## config.mk

```make
export PLATFORM = asap7
export DESIGN_NAME = fb_port_arbiter
export DESIGN_NICKNAME = d
export VERILOG_FILES = /design/src/rtl/fb_port_arbiter.sv
export SDC_FILE = /design/constraint.sdc
export NUM_CORES = 1
export LEC_CHECK = 0
export BUFFER_PORTS_ARGS = -buffer_cell BUFx4_ASAP7_75t_R
export CAP_MARGIN = 20
export CORE_UTILIZATION = 41
export CORNER = WC
export CTS_CLUSTER_DIAMETER = 40
export DETAILED_ROUTE_END_ITERATION = 10
export PLACE_DENSITY = 0.78
export REMOVE_ABC_BUFFERS = 1
export SYNTH_ARGS = -nofsm -noshare
export SYNTH_HDL_FRONTEND = slang
export SYNTH_SLANG_ARGS = --single-unit
```

## constraint.sdc

```tcl
# times in ps, capacitances in fF
create_clock -name clk -period 350 [get_ports clk]
set_clock_uncertainty 5 [all_clocks]
set_input_delay 52.5 -clock clk [delete_from_list [all_inputs] [get_ports clk]]
set_output_delay 52.5 -clock clk [all_outputs]
set_load 1 [all_outputs]
```

## src/rtl/fb_port_arbiter.sv

```systemverilog
// fb_port_arbiter: shares the single-port 80x60 frame-buffer RAM between display scanout
// (read-only, high priority) and the processing engine (read/write). One RAM access per cycle.
// An aging counter boosts the processing engine after MAX_WAIT denied cycles.
//
// Ports:
//   clk, rst                     clock, synchronous active-high reset
//   disp_req_i/addr_i            display read request
//   disp_gnt_o                   display accepted this cycle (combinational)
//   disp_rvalid_o/rdata_o        display read return
//   proc_req_i/we_i/addr_i/wdata_i  processing-engine request
//   proc_gnt_o                   proc accepted this cycle (combinational)
//   proc_rvalid_o/rdata_o        proc read return (reads only)
//   mem_addr_o/we_o/wdata_o      registered RAM command
//   mem_rdata_i                  RAM read data, RD_LAT cycles after mem_addr_o
//   err_oob_o                    sticky: an out-of-range access was accepted
module fb_port_arbiter #(
    parameter int unsigned AW       = 13,
    parameter int unsigned DW       = 24,
    parameter int unsigned DEPTH    = 4800,
    parameter int unsigned RD_LAT   = 1,
    parameter int unsigned MAX_WAIT = 8
) (
    input  logic          clk,
    input  logic          rst,
    input  logic          disp_req_i,
    input  logic [AW-1:0] disp_addr_i,
    output logic          disp_gnt_o,
    output logic          disp_rvalid_o,
    output logic [DW-1:0] disp_rdata_o,
    input  logic          proc_req_i,
    input  logic          proc_we_i,
    input  logic [AW-1:0] proc_addr_i,
    input  logic [DW-1:0] proc_wdata_i,
    output logic          proc_gnt_o,
    output logic          proc_rvalid_o,
    output logic [DW-1:0] proc_rdata_o,
    output logic [AW-1:0] mem_addr_o,
    output logic          mem_we_o,
    output logic [DW-1:0] mem_wdata_o,
    input  logic [DW-1:0] mem_rdata_i,
    output logic          err_oob_o
);

    localparam int unsigned WW = $clog2(MAX_WAIT + 1);

    typedef enum logic [0:0] {StNormal, StBoost} mode_e;

    typedef struct packed {
        logic valid;
        logic owner;  // 1 = proc, 0 = display
        logic oob;
    } tag_t;

    mode_e          mode_q, mode_d;
    logic [WW-1:0]  wait_cnt_q, wait_cnt_d;
    logic [AW-1:0]  mem_addr_q, mem_addr_d;
    logic           mem_we_q, mem_we_d;
    logic [DW-1:0]  mem_wdata_q, mem_wdata_d;
    logic           err_oob_q, err_oob_d;
    tag_t           tag_q [RD_LAT+1];
    tag_t           tag_d;

    logic           disp_acc, proc_acc, sel_oob;
    tag_t           tag_out;

    // Arbitration: proc only wins when boosted or when display is idle.
    always_comb begin
        disp_acc = 1'b0;
        proc_acc = 1'b0;
        if (!rst) begin
            if (proc_req_i && (mode_q == StBoost || !disp_req_i)) begin
                proc_acc = 1'b1;
            end else if (disp_req_i) begin
                disp_acc = 1'b1;
            end
        end
    end

    assign disp_gnt_o = disp_acc;
    assign proc_gnt_o = proc_acc;

    // Aging counter and priority mode.
    always_comb begin
        wait_cnt_d = wait_cnt_q;
        mode_d     = mode_q;
        if (proc_acc) begin
            wait_cnt_d = '0;
            mode_d     = StNormal;
        end else begin
            if (proc_req_i && wait_cnt_q != WW'(MAX_WAIT)) begin
                wait_cnt_d = wait_cnt_q + 1'b1;
            end
            if (wait_cnt_d == WW'(MAX_WAIT)) begin
                mode_d = StBoost;
            end
        end
    end

    // Issue stage.
    always_comb begin
        mem_addr_d  = mem_addr_q;
        mem_we_d    = 1'b0;
        mem_wdata_d = mem_wdata_q;
        err_oob_d   = err_oob_q;
        tag_d       = '0;
        sel_oob     = 1'b0;
        if (proc_acc) begin
            sel_oob     = 32'(proc_addr_i) >= DEPTH;
            mem_addr_d  = proc_addr_i;
            mem_we_d    = proc_we_i & ~sel_oob;
            mem_wdata_d = proc_wdata_i;
            tag_d       = '{valid: ~proc_we_i, owner: 1'b1, oob: sel_oob};
        end else if (disp_acc) begin
            sel_oob     = 32'(disp_addr_i) >= DEPTH;
            mem_addr_d  = disp_addr_i;
            mem_wdata_d = '0;
            tag_d       = '{valid: 1'b1, owner: 1'b0, oob: sel_oob};
        end
        if (sel_oob) begin
            err_oob_d = 1'b1;
        end
    end

    always_ff @(posedge clk) begin
        if (rst) begin
            mode_q      <= StNormal;
            wait_cnt_q  <= '0;
            mem_addr_q  <= '0;
            mem_we_q    <= 1'b0;
            mem_wdata_q <= '0;
            err_oob_q   <= 1'b0;
            for (int i = 0; i <= RD_LAT; i++) begin
                tag_q[i] <= '0;
            end
        end else begin
            mode_q      <= mode_d;
            wait_cnt_q  <= wait_cnt_d;
            mem_addr_q  <= mem_addr_d;
            mem_we_q    <= mem_we_d;
            mem_wdata_q <= mem_wdata_d;
            err_oob_q   <= err_oob_d;
            tag_q[0]    <= tag_d;
            for (int i = 1; i <= RD_LAT; i++) begin
                tag_q[i] <= tag_q[i-1];
            end
        end
    end

    assign mem_addr_o  = mem_addr_q;
    assign mem_we_o    = mem_we_q;
    assign mem_wdata_o = mem_wdata_q;
    assign err_oob_o   = err_oob_q;

    // Return stage: last tag lines up with mem_rdata_i for the access issued RD_LAT cycles ago.
    assign tag_out       = tag_q[RD_LAT];
    assign disp_rvalid_o = tag_out.valid & ~tag_out.owner;
    assign proc_rvalid_o = tag_out.valid & tag_out.owner;
    assign disp_rdata_o  = (disp_rvalid_o && !tag_out.oob) ? mem_rdata_i : '0;
    assign proc_rdata_o  = (proc_rvalid_o && !tag_out.oob) ? mem_rdata_i : '0;

endmodule
```

==> results of run 1 <==
[sequential cells by signal, indices dropped and copies added, names as in the netlist]
| name | count |
|---|---|
| mem_we_o | 1 |
| wait_cnt_q | 4 |
| mode_q | 1 |
| mem_wdata_o | 24 |
| tag_q | 6 |
| err_oob_o | 1 |
| mem_addr_o | 13 |
[per-stage QoR]
stage               total power [mW]  util (%)  TNS [ps]  instance area [sq um]
floorplan                      0.178         -     -3322                   32.5
global placement               0.219      58.9         0                   52.9
detailed placement             0.220      58.9         0                   52.9
CTS                            0.283      64.0     -2993                   57.5
global route                   0.294      65.5     -3888                   58.8
finish                         0.286      65.5     -2912                   58.8
[worst paths after layout]
check | start | endpoint | cells after the start
max | tag_q[0][5]$_SDFF_PP0_ | disp_rdata_o[22] | 5
min | proc_addr_i[12] | mem_we_o$_SDFF_PP0_ | 3
max reg2reg | mode_q$_SDFFE_PP0P_ | mem_addr_o[12]$_SDFFE_PP0P_ | 5
min reg2reg | tag_q[0][1]$_SDFF_PP0_ | tag_q[0][4]$_SDFF_PP0_ | 1
[power groups by stage]
stage	clock (mW)	combinational, mW	sequential, mW
after floorplan	0	0.0273	0.150
after global placement	0	0.0691	0.150
after detailed placement	0	0.0698	0.150
after CTS	0.0603	0.0776	0.145
after global routing	0.0649	0.0837	0.145
final	0.0608	0.0802	0.145
[metal layers]
| metal | share of wire (%) | global-route usage, % |
|---|---|---|
| M2 | 34 | 19.2 |
| M3 | 47 | 18.0 |
| M4 | 10 | 2.44 |
| M5 | 8.9 | 4.68 |
| M6 | 0 | 0 |
| M7 | 0 | 0 |
[synth_stat cells, drive strengths merged]
cell,n,area [sq um]
AO221,1,0.146
AND4,12,1.22
OR3,1,0.0875
AO32,25,2.92
AOI21,2,0.233
AND2,26,2.27
INV,49,2.27
OA21,3,0.306
AND3,28,2.45
OAI21,2,0.233
NOR2,7,0.612
AOI211,1,0.175
NAND2,15,1.31
NAND3,1,0.160
BUF,61,4.94
OR2,2,0.175
AO21,19,1.68
OA211,13,1.52
OR4,1,0.102
DFFHQN,50,14.6
[layout make-up]
type / instances / area (sq um)
clock inverters: 2 / 0.146
inverters: 49 / 2.30
well taps: 70 / 2.04
multi-input cells: 159 / 16.5
repair buffers: 221 / 22.7
flip-flops and latches: 50 / 14.6
clock buffers: 6 / 0.481
repair inverters: 1 / 0.0583
fillers: 437 / 31.0
[what timing repair did]
action                                 in CTS  in global routing
gates resized for setup                    61                 22
cloned                                      3                  1
endpoints found under the hold margin      28                  3
hold buffers                               26                  2
pin swaps                                   5                 11
setup buffers                               3                  5
setup endpoints to repair                  53                 54
[tightest hold or removal path: cells and delay by family]
kind / cells / cell delay, ps
buffers and inverters: 2 / 52
AO/OA/AOI/OAI: 1 / 26
[kinds of logic after synthesis]
family | share of synthesized area (%)
buffers and inverters | 19.3
AOI/OAI and AO/OA | 19.3
and+or+nand+nor | 22.5
DFF | 39.0
==> reports/qor.csv, run 1 <==
stage;metric;value;unit
sta;count of endpoints failing hold in the final timing report;0;
floorplan;number of cell rows;35;
power_and_ir_drop;PD cells;4860;nW/um^2
status;violated checks;negative setup slack;
clocking;CTS tree;built;
sta;crit share post-route;119;%
floorplan;placeable core area;89.8;sq um
finish;count of antenna diodes in the layout;0;
drt;residual antenna-violating net count after detailed routing;0;
worst_setup_path;startpoint kind of the worst setup timing path;flip-flop;
finish;fraction of layout cells with a size suffix above 1;57.4;%
power_and_ir_drop;Logic pwr share;28.1;%
drt;amount of wire on M4 after detailed routing;104;microns
global_routing;total congestion overflow;0;
global_routing;GRT Overall Usage;9.07;%
synthesis;post-synthesis instance total;319;
worst_setup_path;largest delay contributor family on the critical path;buffers and inverters;
place;count of input and output buffers;169;
worst_setup_path;cell-by-cell trace of the critical path;INVx1, AND3x4, BUFx6f, AND2x2, BUFx4;
sta;total setup violations reported at the end of the flow;51;
drt;wirelength, routed;1040;microns
power_and_ir_drop;part of the power in registers;50.7;%
finish;most frequent cells in the layout;131 x BUFx4, 50 x DFFHQNx1, 46 x INVx1, 44 x BUFx2, 27 x AND3x1;
clocking;Bufs on Longest Clock Path;2;
sta;worst hold slack;10.8;ps
floorplan;Die Y;11.6;microns
finish;Final #Nets;566;
place;post-placement cell count;510;
clocking;clock sink total;50;
global_routing;via count of the first global-routing pass;3430;
sta;fin. max-slew vios;0;
clocking;latest clock arrival within the worst-skew pair;87;ps
synthesis;Synthesis Warnings;1;
drt;DRT iter0 DRCs;91;
min_path;Min-Delay Path Class;primary input to flip-flop;
sta;final worst slack;-66.0;ps
clocking;clock root buffer;BUFx2;
drt;number of search-and-repair iterations in the first detailed-routing pass;3;
synthesis;Syn Area/Cell;0.117;sq um
drt;routed length per placed instance;1.87;microns
status;status;finished with violations;
floorplan;Horiz. Die Dim;11.6;microns
power_and_ir_drop;Internal Pwr Total;209;uW
drt;wire length the detailed router placed on M2;356;microns
clocking;number of CTS-inserted buffers;5;
synthesis;number of distinct library cells after synthesis;27;
finish;most common cell after layout, fill and taps aside;BUFx4;
floorplan;Initial Util;41.6;%
drt;vias post-DR;3503;
worst_setup_path;crit path kind;flip-flop to primary output;
synthesis;Cell Area, Synth;37.4;sq um
floorplan;Die ar.;133;sq um
finish;Area growth, synth to finish;57.3;%
drt;Vias per Instance;6.28;
finish;filler-free cell count of the finished design;558;
clocking;CTS H-tree depth;2;
power_and_ir_drop;switching power share of the total;26.6;%
floorplan;I/O pins;170;
synthesis;Seq/Total Area, Yosys;39.0;%
worst_setup_path;Bufs and invs on worst path;3;
power_and_ir_drop;Sw Pwr;75.9;uW
worst_setup_path;Max Fanout on Critical Path;6;
worst_setup_path;register-to-register setup slack;10;ps
sta;Rel. slew slack;72.0;%
worst_setup_path;delay contributed by the slowest stage of the critical path;94;ps
power_and_ir_drop;LEAKAGE;996;nW
worst_setup_path;critical path capture point type;primary output;
sta;Tightest Pin Transition;89.7;ps
synthesis;count of state elements after synthesis;50;
global_routing;global-route wire length before repair;1590;microns
sta;FMAX;2400;MHz
worst_setup_path;Arr. time, crit path;358;ps
place;post-placement setup slack;7.94;ps
worst_setup_path;cell type of the slowest stage on the worst timing path;DFFHQNx1;
power_and_ir_drop;proportion of power drawn by the clock network;21.3;%
place;gpl congestion;0.565;
worst_setup_path;required time reported for the critical path endpoint;293;ps
sta;crit path time final;416;ps
power_and_ir_drop;maximum VDD drop;1.77;mV
run;max-capacitance violation count;0;
place;HPWL Detailed;774;microns
drt;DRC violations left;0;
clocking;Reg clk slew, reported paths;71;ps
drt;total M3 wirelength after detailed routing;490;microns
global_routing;pin count of the biggest net entering global routing;27;
sta;RSZ-0062 raised after global routing;yes;
No activity file was read; power rests on OpenSTA's default activity.
==> inputs of run 2 (changes only) <==
- SETUP_SLACK_MARGIN: unset -> 50.0
==> reports/qor.csv, run 2 (synthesis results as in run 1) <==
stage;metric;value;unit;change
status;status;finished with violations;;unchanged
status;violated checks;negative setup slack;;unchanged
sta;Tightest Pin Transition;89.0;ps;was 89.7 ps
worst_setup_path;cell-by-cell trace of the critical path;INVx1, AND3x4, BUFx6f, AND2x2, BUFx4;;unchanged
clocking;Reg clk slew, reported paths;68;ps;was 71 ps
sta;crit path time final;415;ps;was 416 ps
place;count of input and output buffers;169;;unchanged
sta;fin. max-slew vios;0;;unchanged
worst_setup_path;cell type of the slowest stage on the worst timing path;DFFHQNx1;;unchanged
finish;most frequent cells in the layout;103 x BUFx4, 64 x BUFx2, 50 x DFFHQNx1, 48 x BUFx4f, 42 x INVx1;;was 131 x BUFx4, 50 x DFFHQNx1, 46 x INVx1, 44 x BUFx2, 27 x AND3x1
drt;DRC violations left;0;;unchanged
worst_setup_path;Bufs and invs on worst path;3;;unchanged
place;post-placement setup slack;7.94;ps;unchanged
finish;fraction of layout cells with a size suffix above 1;60.8;%;was 57.4%
sta;final worst slack;-65.0;ps;was -66.0 ps
finish;fin util;70.9;%;was 65.5%
clocking;number of CTS-inserted buffers;5;;unchanged
finish;Area growth, synth to finish;70.2;%;was 57.3%
finish;cell area after layout;63.7;sq um;was 58.8 sq um
global_routing;grt peak-use layer;M2;;unchanged
min_path;worst hold path stage count;3;;unchanged
worst_setup_path;delay contributed by the slowest stage of the critical path;93;ps;was 94 ps
floorplan;I/O pins;170;;unchanged
clocking;clock sink total;50;;unchanged
sta;RSZ-0062 raised after global routing;yes;;unchanged
finish;filler-free cell count of the finished design;593;;was 558
drt;DRT iter0 DRCs;145;;was 91
worst_setup_path;crit path kind;flip-flop to primary output;;unchanged
floorplan;placeable core area;89.8;sq um;unchanged
clocking;latest clock arrival within the worst-skew pair;86;ps;was 87 ps
place;HPWL Detailed;774;microns;unchanged
floorplan;Horiz. Die Dim;11.6;microns;unchanged
sta;worst hold slack;9.38;ps;was 10.8 ps
place;post-placement cell count;510;;unchanged
floorplan;Die ar.;133;sq um;unchanged
worst_setup_path;largest delay contributor family on the critical path;buffers and inverters;;unchanged
finish;count of antenna diodes in the layout;0;;unchanged
min_path;worst min-delay path startpoint;proc_addr_i[12];;unchanged
power_and_ir_drop;PD cells;4690;nW/um^2;was 4860 nW/um^2
global_routing;via count of the first global-routing pass;3571;;was 3430
global_routing;global routing usage on M4;2.53;%;was 2.44%
clocking;Bufs on Longest Clock Path;2;;unchanged
drt;residual antenna-violating net count after detailed routing;0;;unchanged
worst_setup_path;RR Endpoint;mem_wdata_o[9]$_SDFFE_PP0P_;;was mem_addr_o[12]$_SDFFE_PP0P_
worst_setup_path;critical path capture point type;primary output;;unchanged
global_routing;pin count of the biggest net entering global routing;27;;unchanged
place;total cell area at the placement stage;52.9;sq um;unchanged
drt;routed length per placed instance;2.01;microns;was 1.87 microns
sta;crit share post-route;119;%;about the same
global_routing;M3 capacity usage during global routing;20.0;%;was 18.0%
drt;Vias per Instance;6.36;;was 6.28
floorplan;number of cell rows;35;;unchanged
clocking;CTS tree;built;;unchanged
sta;count of endpoints failing hold in the final timing report;0;;unchanged
place;gpl congestion;0.565;;unchanged
sta;FMAX;2410;MHz;was 2400 MHz
floorplan;Die Y;11.6;microns;unchanged
drt;wirelength, routed;1190;microns;was 1040 microns
drt;vias post-DR;3773;;was 3503
worst_setup_path;register-to-register setup slack;-11;ps;was 10 ps
worst_setup_path;Register-to-Register Path Depth;8;;was 5
run;max-capacitance violation count;0;;unchanged
min_path;Min-Delay Path Class;primary input to flip-flop;;unchanged
finish;max FFs per register;24;;unchanged
drt;number of search-and-repair iterations in the first detailed-routing pass;4;;was 3
clocking;CTS H-tree depth;2;;unchanged
worst_setup_path;Critical R2R Launch;mode_q$_SDFFE_PP0P_;;unchanged
global_routing;GRT M2 Usage;20.1;%;was 19.2%
power_and_ir_drop;overall power after layout;299;uW;was 286 uW
sta;Rel. slew slack;72.2;%;was 72.0%
floorplan;Initial Util;41.6;%;unchanged
worst_setup_path;Arr. time, crit path;358;ps;about the same
finish;most common cell after layout, fill and taps aside;BUFx4;;unchanged
clocking;clock root buffer;BUFx2;;unchanged
min_path;destination of the worst hold path;mem_we_o$_SDFF_PP0_;;unchanged
power_and_ir_drop;maximum VDD drop;1.68;mV;was 1.77 mV
global_routing;GRT Overall Usage;9.70;%;was 9.07%
sta;setup TNS;-2927;ps;was -2912 ps
global_routing;global-route wire length before repair;1690;microns;was 1590 microns
global_routing;total congestion overflow;0;;unchanged
power_and_ir_drop;LEAKAGE;1130;nW;was 996 nW
worst_setup_path;startpoint kind of the worst setup timing path;flip-flop;;unchanged
worst_setup_path;Max Fanout on Critical Path;6;;unchanged
worst_setup_path;required time reported for the critical path endpoint;293;ps;about the same
finish;Final #Nets;601;;was 566
sta;total setup violations reported at the end of the flow;63;;was 51
==> run 2: metal layers <==
layer | part of all wire, % | routed length (microns) | up-vias
M1 | - | - | 1440
M2 | 32 | 381 | 1894
M3 | 49 | 580 | 319
M4 | 10 | 123 | 120
M5 | 8.8 | 105 | 0
M6 | 0 | 0 | 0
M7 | 0 | 0 | -
==> run 2: what timing repair did <==
| item | CTS | global route |
|---|---|---|
| hold buffers | 26 | 2 |
| endpoints found under the setup margin | 97 | 127 |
| endpoints found under the hold margin | 28 | 2 |
| setup buffers | 17 | 23 |
| resized for setup | 102 | 62 |
| pin swaps | 50 | 23 |
| gates cloned | 6 | 1 |
==> run 2: worst max-delay path by stage <==
stage,start,end,slack (ps),cells past startpoint
finish,tag_q[0][5]$_SDFF_PP0_,disp_rdata_o[22],-65,5
floorplan,mode_q$_SDFFE_PP0P_,mem_addr_o[6]$_SDFFE_PP0P_,-86,5
global route,tag_q[0][5]$_SDFF_PP0_,proc_rdata_o[19],-85,5
detailed placement,rst,mem_wdata_o[21]$_SDFFE_PP0P_,8,6
CTS,tag_q[0][5]$_SDFF_PP0_,disp_rdata_o[14],-65,5
global placement,rst,mem_wdata_o[7]$_SDFFE_PP0P_,14,6
==> run 2: report_power, final <==
group | total [mW] | internal, mW | switching [mW]
Combinational | 0.0936 | 0.0584 | 0.0342
Sequential | 0.144 | 0.141 | 0.00318
Clock | 0.0608 | 0.0177 | 0.0431
==> run 2: cell type report <==
| cell class | instances | area, sq um |
|---|---|---|
| Sequential cell | 50 | 14.6 |
| Multi-Input combinational cell | 159 | 16.4 |
| Tap cell | 70 | 2.04 |
| Timing Repair Buffer | 255 | 27.4 |
| Clock buffer | 6 | 0.481 |
| Clock inverter | 2 | 0.146 |
| Fill cell | 386 | 26.2 |
| Inverter | 49 | 2.35 |
| Timing Repair inverter | 2 | 0.292 |
==> run 2: worst register-to-register path, delay by kind of cell (launching register included) <==
family                 cells  stage delay, ps
AOI/OAI and AO/OA          1              37
and+or+nand+nor            2              67
buffers and inverters      5             136
DFF                        1              99
